### src/rtl/reflet_boot_pkg.sv
// Shared constants for the boot copier: FSM encoding and the ROM header magic "ASRM".
package reflet_boot_pkg;

    typedef enum logic [2:0] {
        ST_FETCH = 3'd0,
        ST_LATCH = 3'd1,
        ST_WRITE = 3'd2,
        ST_DONE  = 3'd3,
        ST_ERROR = 3'd4
    } boot_state_e;

    localparam logic [31:0] MAGIC      = 32'h4153524d;
    localparam int unsigned HEADER_LEN = 4;

    // Header byte 0 is the most significant byte of MAGIC.
    function automatic logic [7:0] magic_byte(input logic [1:0] idx);
        logic [31:0] sh;
        sh = MAGIC >> {~idx, 3'b000};
        return sh[7:0];
    endfunction

endpackage

### src/rtl/boot_magic_check.sv
// Combinational compare of one header byte against its expected magic value.
module boot_magic_check
    import reflet_boot_pkg::*;
(
    input  logic [1:0] i_idx,
    input  logic [7:0] i_byte,
    output logic       o_match
);

    assign o_match = (i_byte == magic_byte(i_idx));

endmodule

### src/rtl/rom_boot_loader.sv
// Boot copier: streams every ROM byte into RAM through a valid/ready port,
// validating the 4-byte header, then releases the CPU from reset.
module rom_boot_loader
    import reflet_boot_pkg::*;
#(
    parameter int ADDR_WIDTH     = 8,
    parameter int ROM_DEPTH      = 256,
    parameter int RAM_ADDR_WIDTH = 8,
    parameter int RAM_BASE       = 0
) (
    input  logic                      clk,
    input  logic                      reset,
    output logic [ADDR_WIDTH-1:0]     rom_addr,
    output logic                      rom_enable_out,
    input  logic [7:0]                rom_data,
    output logic [RAM_ADDR_WIDTH-1:0] ram_addr,
    output logic [7:0]                ram_data,
    output logic                      ram_write_en,
    input  logic                      ram_ready,
    output logic                      cpu_reset,
    output logic                      boot_done,
    output logic                      boot_error
);

    localparam logic [RAM_ADDR_WIDTH-1:0] W_BASE = RAM_ADDR_WIDTH'(RAM_BASE);

    boot_state_e           r_state;
    boot_state_e           w_next;
    logic [ADDR_WIDTH-1:0] r_ptr;
    logic [7:0]            r_data;
    logic                  w_match;
    logic                  w_hdr;
    logic                  w_last;

    boot_magic_check u_magic (
        .i_idx   (r_ptr[1:0]),
        .i_byte  (rom_data),
        .o_match (w_match)
    );

    assign w_hdr  = ({1'b0, r_ptr} < (ADDR_WIDTH+1)'(HEADER_LEN));
    assign w_last = (r_ptr == ADDR_WIDTH'(ROM_DEPTH - 1));

    always_ff @(posedge clk) begin
        if (reset) begin
            r_state <= ST_FETCH;
            r_ptr   <= '0;
            r_data  <= '0;
        end else begin
            r_state <= w_next;
            if (r_state == ST_LATCH)
                r_data <= rom_data;
            if (r_state == ST_WRITE && ram_ready && !w_last)
                r_ptr <= r_ptr + 1'b1;
        end
    end

    always_comb begin
        w_next         = r_state;
        rom_addr       = r_ptr;
        rom_enable_out = 1'b0;
        ram_addr       = W_BASE + RAM_ADDR_WIDTH'(r_ptr);
        ram_data       = r_data;
        ram_write_en   = 1'b0;
        cpu_reset      = 1'b1;
        boot_done      = 1'b0;
        boot_error     = 1'b0;
        case (r_state)
            ST_FETCH: begin
                rom_enable_out = 1'b1;
                w_next         = ST_LATCH;
            end
            ST_LATCH: begin
                rom_enable_out = 1'b1;
                w_next         = (w_hdr && !w_match) ? ST_ERROR : ST_WRITE;
            end
            ST_WRITE: begin
                ram_write_en = 1'b1;
                if (ram_ready)
                    w_next = w_last ? ST_DONE : ST_FETCH;
            end
            ST_DONE: begin
                rom_addr  = '0;
                ram_data  = '0;
                cpu_reset = 1'b0;
                boot_done = 1'b1;
            end
            ST_ERROR: begin
                rom_addr   = '0;
                ram_data   = '0;
                boot_error = 1'b1;
            end
            default: w_next = ST_FETCH;
        endcase
        // Reset overrides immediately so a pending write is withdrawn, not accepted.
        if (reset) begin
            rom_addr       = '0;
            rom_enable_out = 1'b0;
            ram_addr       = W_BASE;
            ram_data       = '0;
            ram_write_en   = 1'b0;
            cpu_reset      = 1'b1;
            boot_done      = 1'b0;
            boot_error     = 1'b0;
        end
    end

endmodule

### config.mk
export PLATFORM = asap7
export DESIGN_NAME = rom_boot_loader
export DESIGN_NICKNAME = d
export VERILOG_FILES = /design/src/rtl/reflet_boot_pkg.sv /design/src/rtl/boot_magic_check.sv /design/src/rtl/rom_boot_loader.sv
export SDC_FILE = /design/constraint.sdc
export NUM_CORES = 1
export LEC_CHECK = 0
export ABC_AREA = 1
export CORE_MARGIN = 1.2
export CORE_UTILIZATION = 35
export CORNER = TC
export DETAILED_ROUTE_END_ITERATION = 8
export DONT_BUFFER_PORTS = 1
export GPL_ROUTABILITY_DRIVEN = 0
export PLACE_DENSITY = 0.55
export SYNTH_ARGS = -nofsm -noshare
export SYNTH_HDL_FRONTEND = slang
export SYNTH_HIERARCHICAL = 1
export SYNTH_MINIMUM_KEEP_SIZE = 0
export SYNTH_SLANG_ARGS = --single-unit
export TNS_END_PERCENT = 50
### constraint.sdc
# times in ps, capacitances in fF
create_clock -name clk -period 280 [get_ports clk]
set_input_delay 56 -clock clk [delete_from_list [all_inputs] [get_ports clk]]
set_output_delay 56 -clock clk [all_outputs]
set_load 1 [all_outputs]
; ---- Word-level counts from Yosys, hierarchy flattened
; Cells that the tools add are included.
[classes]
addsub = 1
n_mul = 0
div_mod_pow = 0
n_lt_le_gt_ge = 1
n_eq_ne = 7
n_shift = 1
n_mux = 19
bitwise = 2
reduce_logical = 9
[ops]
columns = op, count
row1 = $mux 8, 5
row2 = $shr 31x5->8 const A, 1
row3 = $pmux 3 s4, 1
row4 = $mux 1, 10
row5 = $add 8x1->8 const B, 1
row6 = $eq 8x8->1, 1
row7 = $eq 8x8->1 const B, 1
row8 = $lt 8x3->1 const B, 1
row9 = $eq 3x2->1 const B, 2
row10 = $mux 3, 2
row11 = $reduce_or 2->1, 2
row12 = $eq 3x1->1 const B, 1
row13 = $eq 3x3->1 const B, 1
row14 = $logic_and 1x1->1, 3
row15 = $logic_not 3->1, 1
row16 = $logic_not 1->1, 2
row17 = $mux 2, 1
row18 = $ne 2x2->1 const B, 1
row19 = $not 2->2, 1
row20 = $reduce_and 2->1, 1
row21 = $not 1->1, 1
[word_totals]
register_bits = 19
latchBits = 0
mem_bits_rw = 0
rom_bits = 0
inputBits = 11
memories = 0

; ---- Logic depth before layout (Yosys ltp)
; Gate-level depths: netlist of the first run.
[logic_depth]
word_depth = 7
mapped_depth = 11

; ---- Hierarchy
; The synthesis of the first run kept the hierarchy.
[by_module_without_submodules]
columns = mod, n_inst, cells_per_inst, area_each_um2, seq_area_each_um2
row1 = rom_boot_loader, 1, 155, 19.318, 5.540
row2 = boot_magic_check, 1, 20, 2.070, 0.000

; ---- Worst setup path after synthesis of the first run
; No wires, ideal clock.
[synth_path]
kind = flip-flop to flip-flop
from = register r_ptr[0]
to = register r_state[2]
t_arrival_ps = 260.2
required_time_ps = 259.9
slack_ps = -0.3
path_stages_with_launch = 10
path_buffers = 0
path_cell_list = DFFHQNx1 > INVx1 > INVx2 > NAND2x2 > XOR2x1 > NOR3x1 > INVx1 > AND3x1 > AND3x1 > AO21x1
[synth_between]
elab_chain_len = 7
word_cells_on_any_way = 8
classes_between = order compare (1) / eq/ne (1) / shift (1) / mux (2) / bitwise (1) / reduce/logical (2)
[synth_rtl]
columns = item, line_no
row1 = from (decl), rom_boot_loader.sv:29  ; logic [ADDR_WIDTH-1:0] r_ptr;
row2 = from (signal assigned), rom_boot_loader.sv:54  ; r_ptr <= r_ptr + 1'b1;
row3 = $not 2->2, reflet_boot_pkg.sv:18  ; sh = MAGIC >> {~idx, 3'b000};
row4 = $shr 31x5->8, reflet_boot_pkg.sv:18
row5 = $eq 8x8->1, boot_magic_check.sv:10  ; assign o_match = (i_byte == magic_byte(i_idx));
row6 = net w_match, rom_boot_loader.sv:31  ; logic w_match;
row7 = $logic_not 1->1, rom_boot_loader.sv:75  ; w_next = (w_hdr && !w_match) ? ST_ERROR : ST_WRITE;
row8 = $logic_and 1x1->1, rom_boot_loader.sv:75
row9 = $mux 3, rom_boot_loader.sv:75
row10 = $pmux 3 s4, rom_boot_loader.sv:68  ; case (r_state)
row11 = to (signal assigned), rom_boot_loader.sv:50  ; r_state <= w_next;
row12 = to (decl), rom_boot_loader.sv:27  ; boot_state_e r_state;
; The timed path passes the listed nets, and every way through them passes these cells.
; A chain may end at the register's enable or synchronous reset.

; ---- Worst setup path in the final report of the first run
[layout_path]
from = register r_state[1]
to = output ram_data[4]
[layout_between]
elab_chain_len = 4
word_cells_on_any_way = 5
classes_between = eq/ne (2) / mux (2) / reduce/logical (1)
[layout_rtl]
columns = item, line_no
row1 = $eq 3x3->1 / $eq 3x2->1 (equally long branches), rom_boot_loader.sv:68
row2 = $reduce_or 2->1 (no source line) (*), -
row3 = $mux 8 (*), rom_boot_loader.sv:68
row4 = $mux 8 (*), rom_boot_loader.sv:96  ; if (reset) begin
row5 = to (decl), rom_boot_loader.sv:17  ; output logic [7:0] ram_data,
; Mark *: on every way between the ends. The rest lies on a longest branch, timed or not.

==> results of run 1 <==
[how the worst min path moves through the flow]
| stage | from | to | slack [ps] | cells past startpoint |
|---|---|---|---|---|
| CTS | rom_data[3] | r_data[3]$_SDFFE_PP0P_ | 8 | 1 |
| finish | rom_data[2] | r_data[2]$_SDFFE_PP0P_ | 9 | 1 |
| floorplan | rom_data[0] | r_data[0]$_SDFFE_PP0P_ | 67 | 1 |
| detailed placement | reset | r_ptr[6]$_SDFFE_PP0P_ | 53 | 1 |
| global route | rom_data[2] | r_data[2]$_SDFFE_PP0P_ | 5 | 1 |
| global placement | reset | r_ptr[6]$_SDFFE_PP0P_ | 53 | 1 |
[where the power goes]
group	total [µW]	switching (µW)	internal, µW
sequential	124	9.54	115
combinational	172	86.3	85.3
clock	53.0	27.0	26.0
total	349	123	226
[per-layer routing]
metal / track usage, % / up-vias / part of all wire [%]
M4: 2.95 / 23 / 14
M7: 0 / - / 0
M1: - / 564 / -
M5: 1.65 / 0 / 5.5
M3: 9.28 / 71 / 45
M2: 10.5 / 738 / 35
M6: 0 / 0 / 0
[layout by cell type, fill, tap and decap left out, types with 2 or more instances in the layout]
cell | synthesis | final
OAI21x1 | 7 | 7
OR2x2 | 2 | 2
NAND2x1 | 11 | 11
AND2x2 | 8 | 8
XOR2x1 | 2 | 2
NOR2x2 | 7 | 7
XOR2x2 | 3 | 3
BUFx3 | 2 | 12
DFFHQNx1 | 19 | 19
AO21x1 | 3 | 3
NAND2x2 | 3 | 3
OA21x2 | 16 | 16
AOI21x1 | 7 | 7
INVx2 | 2 | 3
NOR2x1 | 19 | 19
BUFx2 | 1 | 4
INVx1 | 24 | 23
AND3x1 | 12 | 11
BUFx6f | 2 | 2
NAND3x1 | 2 | 2
AND3x4 | 2 | 5
AND2x4 | 9 | 9
NOR3x1 | 3 | 3
[synth_stat cells]
library cell  instances  area [µm²]
NOR3x1                3       0.481
DFFHQNx1             19        5.54
NAND3x1               2       0.321
BUFx4f                1       0.117
NAND3x2               1       0.292
AND4x1                1       0.102
INVx2                 2       0.117
AND3x2                2       0.204
AND2x4                9        1.31
BUFx12f               1       0.262
NAND2x2               3       0.437
INVx4                 1      0.0875
AND3x4                2       0.408
BUFx6f                2       0.292
OA21x2               16        1.63
INVx1                24        1.05
INVx6                 1       0.117
XOR2x2                3       0.481
AOI21x1               7       0.816
AO21x1                3       0.262
OAI21x1               7       0.816
OR2x2                 2       0.175
AND3x1               12        1.05
XOR2x1                2       0.350
NAND2x1              11       0.962
BUFx3                 2       0.175
BUFx2                 1      0.0729
NOR2x2                7        1.02
NOR2x1               19        1.66
INVx3                 1      0.0729
AND2x2                8       0.700
[cells by family after synthesis]
logic type / Yosys count / synth area share, %
and+or+nand+nor: 82 / 42.7
AOI/OAI and AO/OA: 33 / 16.5
DFF: 19 / 25.9
buffers and inverters: 36 / 11.0
xor gates and xnor gates: 5 / 3.89
[per-stage QoR]
stage	total power [µW]	utilization [%]	std cells
final	349	41.6	243
after global placement	267	38.8	230
after floorplan	268	-	175
after global routing	362	41.6	243
after detailed placement	270	38.8	230
after CTS	345	41.2	242
[cell type report]
class                      instances  area share [%]
clock buffer                       4            1.74
inverter                          29            6.01
multi-input combinational        120            56.9
sequential                        19            22.8
tap                               56            6.73
timing repair buffer              15            5.83
[repair_timing]
action | 4_1_cts | 5_1_grt
setup buffers | 7 | 1
gates resized for setup | 2 | 1
pin swaps | 1 | 2
endpoints found under the setup margin | 16 | 16
endpoints found under the hold margin | 3 | 0
hold buffers | 1 | 0
[worst register-to-register path: stages (launching register included)]
cell and delay, ps:
DFFHQNx1 60, INVx1 33, NAND2x1 19, AND2x2 25, OAI21x1 14, NOR3x1 15
INVx1 10, AND3x1 29, AND3x1 26, AO21x1 18
[state kept, by name, summed over array words and instances (netlist names)]
name	count
r_state	3
r_ptr	8
r_data	8
==> results.sh, run 1 <==
export IMPL_ant_nets=0
export IMPL_final_area_um2=24.3
export IMPL_path_delay_family="flip-flops"
export IMPL_hold_violations=0
export IMPL_yosysWarnings=33
export IMPL_cp_slowest_cell="DFFHQNx1"
export IMPL_grt_start_max_net_pins=13
export IMPL_first_iter_violations=22
export IMPL_clock_skew_ps=3.68
export IMPL_grt_pass1_vias=1385
export IMPL_seq_area_frac_synth_pct=25.9
export IMPL_tns_ps=-52.8
export IMPL_cp_required_ps=224
export IMPL_clock_path_buffers=2
export IMPL_cts_tree="done"
export IMPL_rr_startpoint="r_ptr[1]$_SDFFE_PP0P_"
export IMPL_wl_m4_um=55
export IMPL_post_place_ws_ps=20.2
export IMPL_path_depth=5
export IMPL_start_util_pct=36.6
export IMPL_num_nets_final=199
export IMPL_drc=0
export IMPL_r2r_setup_slack_ps=21
export IMPL_drive_gt1_share_pct=42.2
export IMPL_syn_nets=186
export IMPL_dp_hpwl_um=317
export IMPL_grt_pass1_wl_um=649
export IMPL_critical_path_cell_chain="INVx3 -> AND3x4 -> NOR2x2 -> BUFx6f -> AND3x1"
export IMPL_end_kind="output pin"
export IMPL_critPathBufInv=2
export IMPL_areaGrowthSynthToFinish_pct=13.5
export IMPL_wl_um=401
export IMPL_whs_ps=8.57
export IMPL_slew_headroom_pct=70.1
export IMPL_antenna_cells=0
export IMPL_startpoint_type="register"
export IMPL_wl_m3_um=181
export IMPL_clk_pin_slew_ps=37
export IMPL_crit_fanout=8
export IMPL_ios=40
export IMPL_slowest_delay_ps=75
export IMPL_fmax_mhz=3520
export IMPL_m2Wirelength_um=142
export IMPL_violations="setup timing"
export IMPL_synth_avg_cell_area_um2=0.122
export IMPL_netlist_instances=175
export IMPL_setup_viol_count_final=16
export IMPL_cts_root_buffer="BUFx2"
export IMPL_setup_ws_ps=-4.42
export IMPL_period_share_pct=102
export IMPL_drv_cap=0
export IMPL_portBuffers=0
export IMPL_fin_crit_ps=284
export IMPL_tightest_slew_ps=95.6
export IMPL_rsz0062_at_grt="true"
export IMPL_slew_violations=0
export IMPL_grt_overflow_total=0
export IMPL_die_h_um=10.2
export IMPL_worstPathArrival_ps=228
export IMPL_multi_input_area_um2=13.8
export IMPL_power_density_mw_per_mm2=14400
export IMPL_reg2reg_depth=9
export IMPL_synth_cell_type_count=31
export IMPL_numClockSinks=19
export IMPL_status="finished, violations left"
export IMPL_peakVddDrop_mv=2.27
export IMPL_synth_ff_latch_count=19
export IMPL_post_drt_wl_per_cell_um=1.65
export IMPL_die_area_um2=104
export IMPL_placed_area_um2=22.6
export IMPL_crit_type="register to output pin"
export IMPL_endpoint="ram_data[4]"
export IMPL_numCtsBuffers=3
export IMPL_vias=1396
export IMPL_synth_area_um2=21.4
export IMPL_placementRows=28
export IMPL_vias_per_cell=5.74
export IMPL_n_fill_cell=323
export IMPL_clock_latency_ps=47
export IMPL_die_w_um=10.2
export IMPL_regArea_um2=5.54
export IMPL_leakagePower_uw=0.0239
export IMPL_design_core_area_um2=58.4
export IMPL_grt_usage_pct=4.98
export IMPL_dr_pass1_iters=3
export IMPL_hold_path_class="primary input to register"
export IMPL_h_tree_depth=1
export IMPL_crit_start="r_state[1]$_SDFFE_PP0P_"
export IMPL_timing_rr_end="r_state[2]$_SDFFE_PP0P_"
(Power assumes the default switching activity.)
==> run 2, diff against run 1 <==
--- a/config.mk
+++ b/config.mk
@@ -5,7 +5,6 @@
 export SDC_FILE = /design/constraint.sdc
 export NUM_CORES = 1
 export LEC_CHECK = 0
-export ABC_AREA = 1
 export CORE_MARGIN = 1.2
 export CORE_UTILIZATION = 35
 export CORNER = TC
==> results.sh, run 2 <==
export IMPL_status="finished, violations left"
export IMPL_violations="setup timing"
export IMPL_period_share_pct=105
export IMPL_ant_nets=0
export IMPL_placementRows=25
export IMPL_ios=40
export IMPL_wl_m3_um=156
export IMPL_dr_pass1_iters=2
export IMPL_synth_top_area_share_pct=31.1
export IMPL_fmax_mhz=3410
export IMPL_synth_area_um2=17.8
export IMPL_wl_um=384
export IMPL_async_flop_share_pct=0
export IMPL_top_layer_used="M5"
export IMPL_vias_per_cell=6.11
export IMPL_yosysWarnings=33
export IMPL_crit_type="register to output pin"
export IMPL_die_w_um=9.54
export IMPL_antenna_cells=0
export IMPL_areaGrowthSynthToFinish_pct=15.6
export IMPL_fin_cells=215
export IMPL_drive_gt1_share_pct=33.3
export IMPL_fin_crit_ps=293
export IMPL_startpoint_type="register"
export IMPL_first_iter_violations=34
export IMPL_final_common_cell="NOR2x1"
export IMPL_numClockSinks=19
export IMPL_final_area_um2=20.6
export IMPL_post_place_ws_ps=1.57
export IMPL_rsz0062_at_grt="true"
export IMPL_vias=1314
export IMPL_cp_required_ps=224
export IMPL_clock_latency_ps=47
export IMPL_wl_m4_um=38
export IMPL_clock_skew_ps=4.04
export IMPL_slowest_delay_ps=68
export IMPL_drc=0
export IMPL_grt_pass1_vias=1314
export IMPL_end_kind="output pin"
export IMPL_peakVddDrop_mv=2.47
export IMPL_netlist_instances=153
export IMPL_synth_cell_type_count=26
export IMPL_h_tree_depth=1
export IMPL_start_util_pct=37.3
export IMPL_hold_violations=0
export IMPL_tightest_slew_ps=78.6
export IMPL_leakagePower_uw=0.0189
export IMPL_tns_ps=-179
export IMPL_setup_viol_count_final=17
export IMPL_synthTopCellsByArea="DFFHQNx1 31%, NOR2x1 13%, OA211x2 6.5%"
export IMPL_drv_cap=0
export IMPL_grt_pass1_wl_um=613
export IMPL_synth_area_leader_cell="DFFHQNx1"
export IMPL_synth_comb_area_leader="simple AND/OR/NAND/NOR gates"
export IMPL_clk_pin_slew_ps=35
export IMPL_design_core_area_um2=47.7
export IMPL_synth_compound_area_share_pct=14.2
export IMPL_yosys_area_share_simple_pct=41.0
export IMPL_worstPathArrival_ps=237
export IMPL_cts_tree="done"
export IMPL_grt_start_max_net_pins=18
export IMPL_final_cell_mix="25 x NOR2x1, 19 x DFFHQNx1, 18 x BUFx3, 15 x INVx1"
export IMPL_die_area_um2=91.0
export IMPL_synthAdderAreaFrac_pct=0
export IMPL_synth_avg_cell_area_um2=0.117
export IMPL_finalPower_uw=185
export IMPL_crit_fanout=7
export IMPL_slew_violations=0
export IMPL_synth_common_cells="26 x NOR2x1, 19 x DFFHQNx1, 17 x INVx1"
export IMPL_m2Wirelength_um=156
export IMPL_post_drt_wl_per_cell_um=1.79
export IMPL_power_density_mw_per_mm2=8960
export IMPL_cts_root_buffer="BUFx2"
export IMPL_grt_overflow_total=0
export IMPL_seq_area_frac_synth_pct=31.1
export IMPL_placed_area_um2=19.6
export IMPL_synth_xor_area_share_pct=2.70
export IMPL_slew_headroom_pct=75.4
export IMPL_num_nets_final=177
export IMPL_hold_path_class="primary input to register"
export IMPL_ys_flop_type="DFFHQNx1"
export IMPL_portBuffers=0
export IMPL_syn_nets=164
export IMPL_die_h_um=9.54
export IMPL_placedCellCount=206
export IMPL_setup_ws_ps=-13.2
export IMPL_cp_slowest_cell="DFFHQNx1"
export IMPL_dp_hpwl_um=294
export IMPL_grt_usage_pct=5.32
export IMPL_critical_path_cell_chain="INVx1 -> AND3x1 -> OR3x2 -> BUFx6f -> NOR2x1"
export IMPL_numCtsBuffers=3
export IMPL_synth_ff_latch_count=19
export IMPL_clock_path_buffers=2
export IMPL_yosysMostFrequentCell="NOR2x1"
export IMPL_top_regs="r_data x8, r_ptr x8, r_state x3"
==> run 2: kinds of logic (layout without fill, tap and decap cells) <==
group,Yosys count,count (layout)
xor gates and xnor gates,3,3
AOI/OAI and AO/OA,22,22
buffers and inverters,30,42
DFF,19,19
and+or+nand+nor,79,79
==> run 2: worst max-delay path: cells and delay by family (launching register included) <==
| family | cells | cell delay, ps |
|---|---|---|
| AND/OR/NAND/NOR | 3 | 78 |
| flip-flops | 1 | 68 |
| buffers and inverters | 2 | 42 |
==> run 2: final cells by class <==
| class | count | area, µm² |
|---|---|---|
| Clock buffer | 4 | 0.423 |
| Multi-Input combinational cell | 104 | 10.4 |
| Tap cell | 50 | 1.46 |
| Inverter | 17 | 0.846 |
| Fill cell | 250 | 27.1 |
| Sequential cell | 19 | 5.54 |
| Timing Repair Buffer | 21 | 1.94 |
==> run 2: stage by stage <==
stage               hold slack [ps]  util, %
floorplan                      75.4        -
global placement               55.3     41.1
detailed placement             54.3     41.1
CTS                            15.6     43.1
global route                   13.5     43.2
finish                         15.9     43.2
==> run 2: what timing repair did <==
action	4_1_cts	5_1_grt
gates cloned	1	0
hold endpoints to repair	1	0
endpoints found under the setup margin	15	17
hold buffers	1	0
pin swaps	1	1
setup buffers	3	0
gates resized for setup	4	1
==> run 2: path summary, 6_finish.rpt <==
| path | startpoint | endpoint | slack [ps] | cells past startpoint |
|---|---|---|---|---|
| worst max-delay path | r_state[2]$_SDFFE_PP0P_ | ram_data[5] | -13 | 5 |
| worst min-delay path | reset | r_state[1]$_SDFFE_PP0P_ | 16 | 2 |
| worst max register to register | r_ptr[0]$_SDFFE_PP0P_ | r_state[2]$_SDFFE_PP0P_ | -5 | 9 |
| worst min register to register | r_ptr[6]$_SDFFE_PP0P_ | r_ptr[6]$_SDFFE_PP0P_ | 79 | 2 |
==> run 2: where the power goes <==
| group | switching, µW | internal, µW | total [µW] |
|---|---|---|---|
| Combinational | 18.9 | 19.6 | 38.5 |
| Sequential | 4.80 | 88.5 | 93.3 |
| Clock | 26.9 | 26.0 | 52.9 |
==> run 2: routing by layer <==
metal	vias to the layer above	global-route usage, %
M1	539	-
M2	677	12.0
M3	75	9.35
M4	23	2.05
M5	0	2.80
M6	0	0
M7	-	0
==> run 3, diff against run 2 <==
--- a/config.mk
+++ b/config.mk
@@ -5,13 +5,15 @@
 export SDC_FILE = /design/constraint.sdc
 export NUM_CORES = 1
 export LEC_CHECK = 0
-export CORE_MARGIN = 1.2
+export CORE_MARGIN = 1
 export CORE_UTILIZATION = 35
 export CORNER = TC
+export CTS_CLUSTER_DIAMETER = 25
 export DETAILED_ROUTE_END_ITERATION = 8
 export DONT_BUFFER_PORTS = 1
 export GPL_ROUTABILITY_DRIVEN = 0
 export PLACE_DENSITY = 0.55
+export SLEW_MARGIN = 10
 export SYNTH_ARGS = -nofsm -noshare
 export SYNTH_HDL_FRONTEND = slang
 export SYNTH_HIERARCHICAL = 1
==> results.sh, run 3 (synthesis gave the netlist of run 2 again) <==
export IMPL_cp_required_ps=224
export IMPL_post_place_ws_ps=0.449
export IMPL_num_nets_final=176
export IMPL_hold_depth=2
export IMPL_final_common_cell="NOR2x1"
export IMPL_setup_ws_ps=-13.2
export IMPL_hold_violations=0
export IMPL_vias=1325
export IMPL_worstPathArrival_ps=237
export IMPL_die_w_um=9.14
export IMPL_crit_type="register to output pin"
export IMPL_setup_viol_count_final=16
export IMPL_power_density_mw_per_mm2=9870
export IMPL_peakVddDrop_mv=3.36
export IMPL_slew_headroom_pct=71.5
export IMPL_finalPower_uw=206
export IMPL_cts_root_buffer="BUFx2"
export IMPL_rr_startpoint="r_ptr[1]$_SDFFE_PP0P_"
export IMPL_post_drt_wl_per_cell_um=1.75
export IMPL_violations="setup timing"
export IMPL_crit_start="r_state[1]$_SDFFE_PP0P_"
export IMPL_vias_per_cell=6.13
export IMPL_drive_gt1_share_pct=34.8
export IMPL_die_h_um=9.14
export IMPL_clk_pin_slew_ps=40
export IMPL_status="finished, violations left"
export IMPL_startpoint_type="register"
export IMPL_clock_latency_ps=49
export IMPL_die_area_um2=83.5
export IMPL_top_regs="r_data x8, r_ptr x8, r_state x3"
export IMPL_period_share_pct=105
export IMPL_crit_fanout=7
export IMPL_areaGrowthSynthToFinish_pct=17.3
export IMPL_clock_path_buffers=2
export IMPL_h_tree_depth=1
export IMPL_placementRows=26
export IMPL_rsz0062_at_grt="true"
export IMPL_cts_tree="done"
export IMPL_portBuffers=0
export IMPL_start_util_pct=35.9
export IMPL_slew_violations=0
export IMPL_hold_start="reset"
export IMPL_wl_um=379
export IMPL_reg2reg_depth=9
export IMPL_dr_pass1_iters=2
export IMPL_r2r_setup_slack_ps=-2
export IMPL_final_cell_mix="24 x NOR2x1, 18 x DFFHQNx1, 17 x BUFx3, 13 x INVx1"
export IMPL_grt_overflow_total=0
export IMPL_clock_skew_ps=6.54
export IMPL_grt_pass1_vias=1327
export IMPL_dp_hpwl_um=293
export IMPL_numClockSinks=19
export IMPL_end_kind="output pin"
export IMPL_drv_cap=0
export IMPL_hold_end="r_state[1]$_SDFFE_PP0P_"
export IMPL_placed_area_um2=19.5
export IMPL_drc=0
export IMPL_leakagePower_uw=0.0193
export IMPL_ant_nets=0
export IMPL_grt_usage_pct=5.56
export IMPL_tightest_slew_ps=91.2
export IMPL_fmax_mhz=3410
export IMPL_numCtsBuffers=3
export IMPL_fin_crit_ps=293
export IMPL_antenna_cells=0
export IMPL_grt_start_max_net_pins=18
export IMPL_ios=40
export IMPL_first_iter_violations=4
export IMPL_timing_rr_end="r_state[2]$_SDFFE_PP0P_"
export IMPL_grt_pass1_wl_um=613
export IMPL_design_core_area_um2=49.7
export IMPL_hold_path_class="primary input to register"
export IMPL_final_area_um2=20.9
==> run 3: layer usage <==
metal	track usage [%]	up-vias	wire, µm
M1	-	537	-
M2	11.7	714	154
M3	10.8	52	172
M4	2.11	22	29
M5	2.45	0	23
M6	0	0	0
M7	0	-	0
==> run 3: per-stage QoR <==
stage,hold slack (ps),utilization [%],cells,setup TNS [ps]
after floorplan,75.4,-,153,0
after global placement,54.7,39.3,207,0
after detailed placement,54.0,39.3,207,0
after CTS,-4.94,41.8,215,-220
after global routing,10.7,42.1,216,-338
final,12.6,42.1,216,-176
==> run 3: worst max-delay path by stage <==
stage,to,cells after the start
5_1_grt,ram_data[5],5
3_3_place_gp,r_state[2]$_SDFFE_PP0P_,9
6_report,ram_data[1],5
2_1_floorplan,r_state[2]$_SDFFE_PP0P_,10
4_1_cts,ram_data[6],5
3_5_place_dp,r_state[2]$_SDFFE_PP0P_,9
==> run 3: what timing repair did <==
action | CTS | global route
setup endpoints to repair | 18 | 17
setup buffers | 3 | 0
gates cloned | 1 | 0
pin swaps | 3 | 1
hold endpoints to repair | 1 | 1
gates resized for setup | 10 | 1
==> run 3: area by class of cell <==
| type | count | area [µm²] |
|---|---|---|
| clock buffers | 4 | 0.656 |
| fillers | 273 | 28.8 |
| well taps | 52 | 1.52 |
| multi-input cells | 104 | 10.5 |
| inverters | 17 | 0.875 |
| repair buffers | 20 | 1.85 |
| flip-flops and latches | 19 | 5.55 |
==> run 3: power by group <==
| group | total, µW | internal [µW] | switching [µW] |
|---|---|---|---|
| sequential | 93.7 | 88.6 | 5.14 |
| combinational | 38.3 | 19.1 | 19.1 |
| clock | 74.4 | 46.4 | 27.9 |
==> run 3: worst max-delay path, stage by stage (launching register included) <==
cell and delay (ps):
DFFHQNx1 64, BUFx3 25, AND3x1 19, OR3x1 37, BUFx6f 28, NOR2x1 15
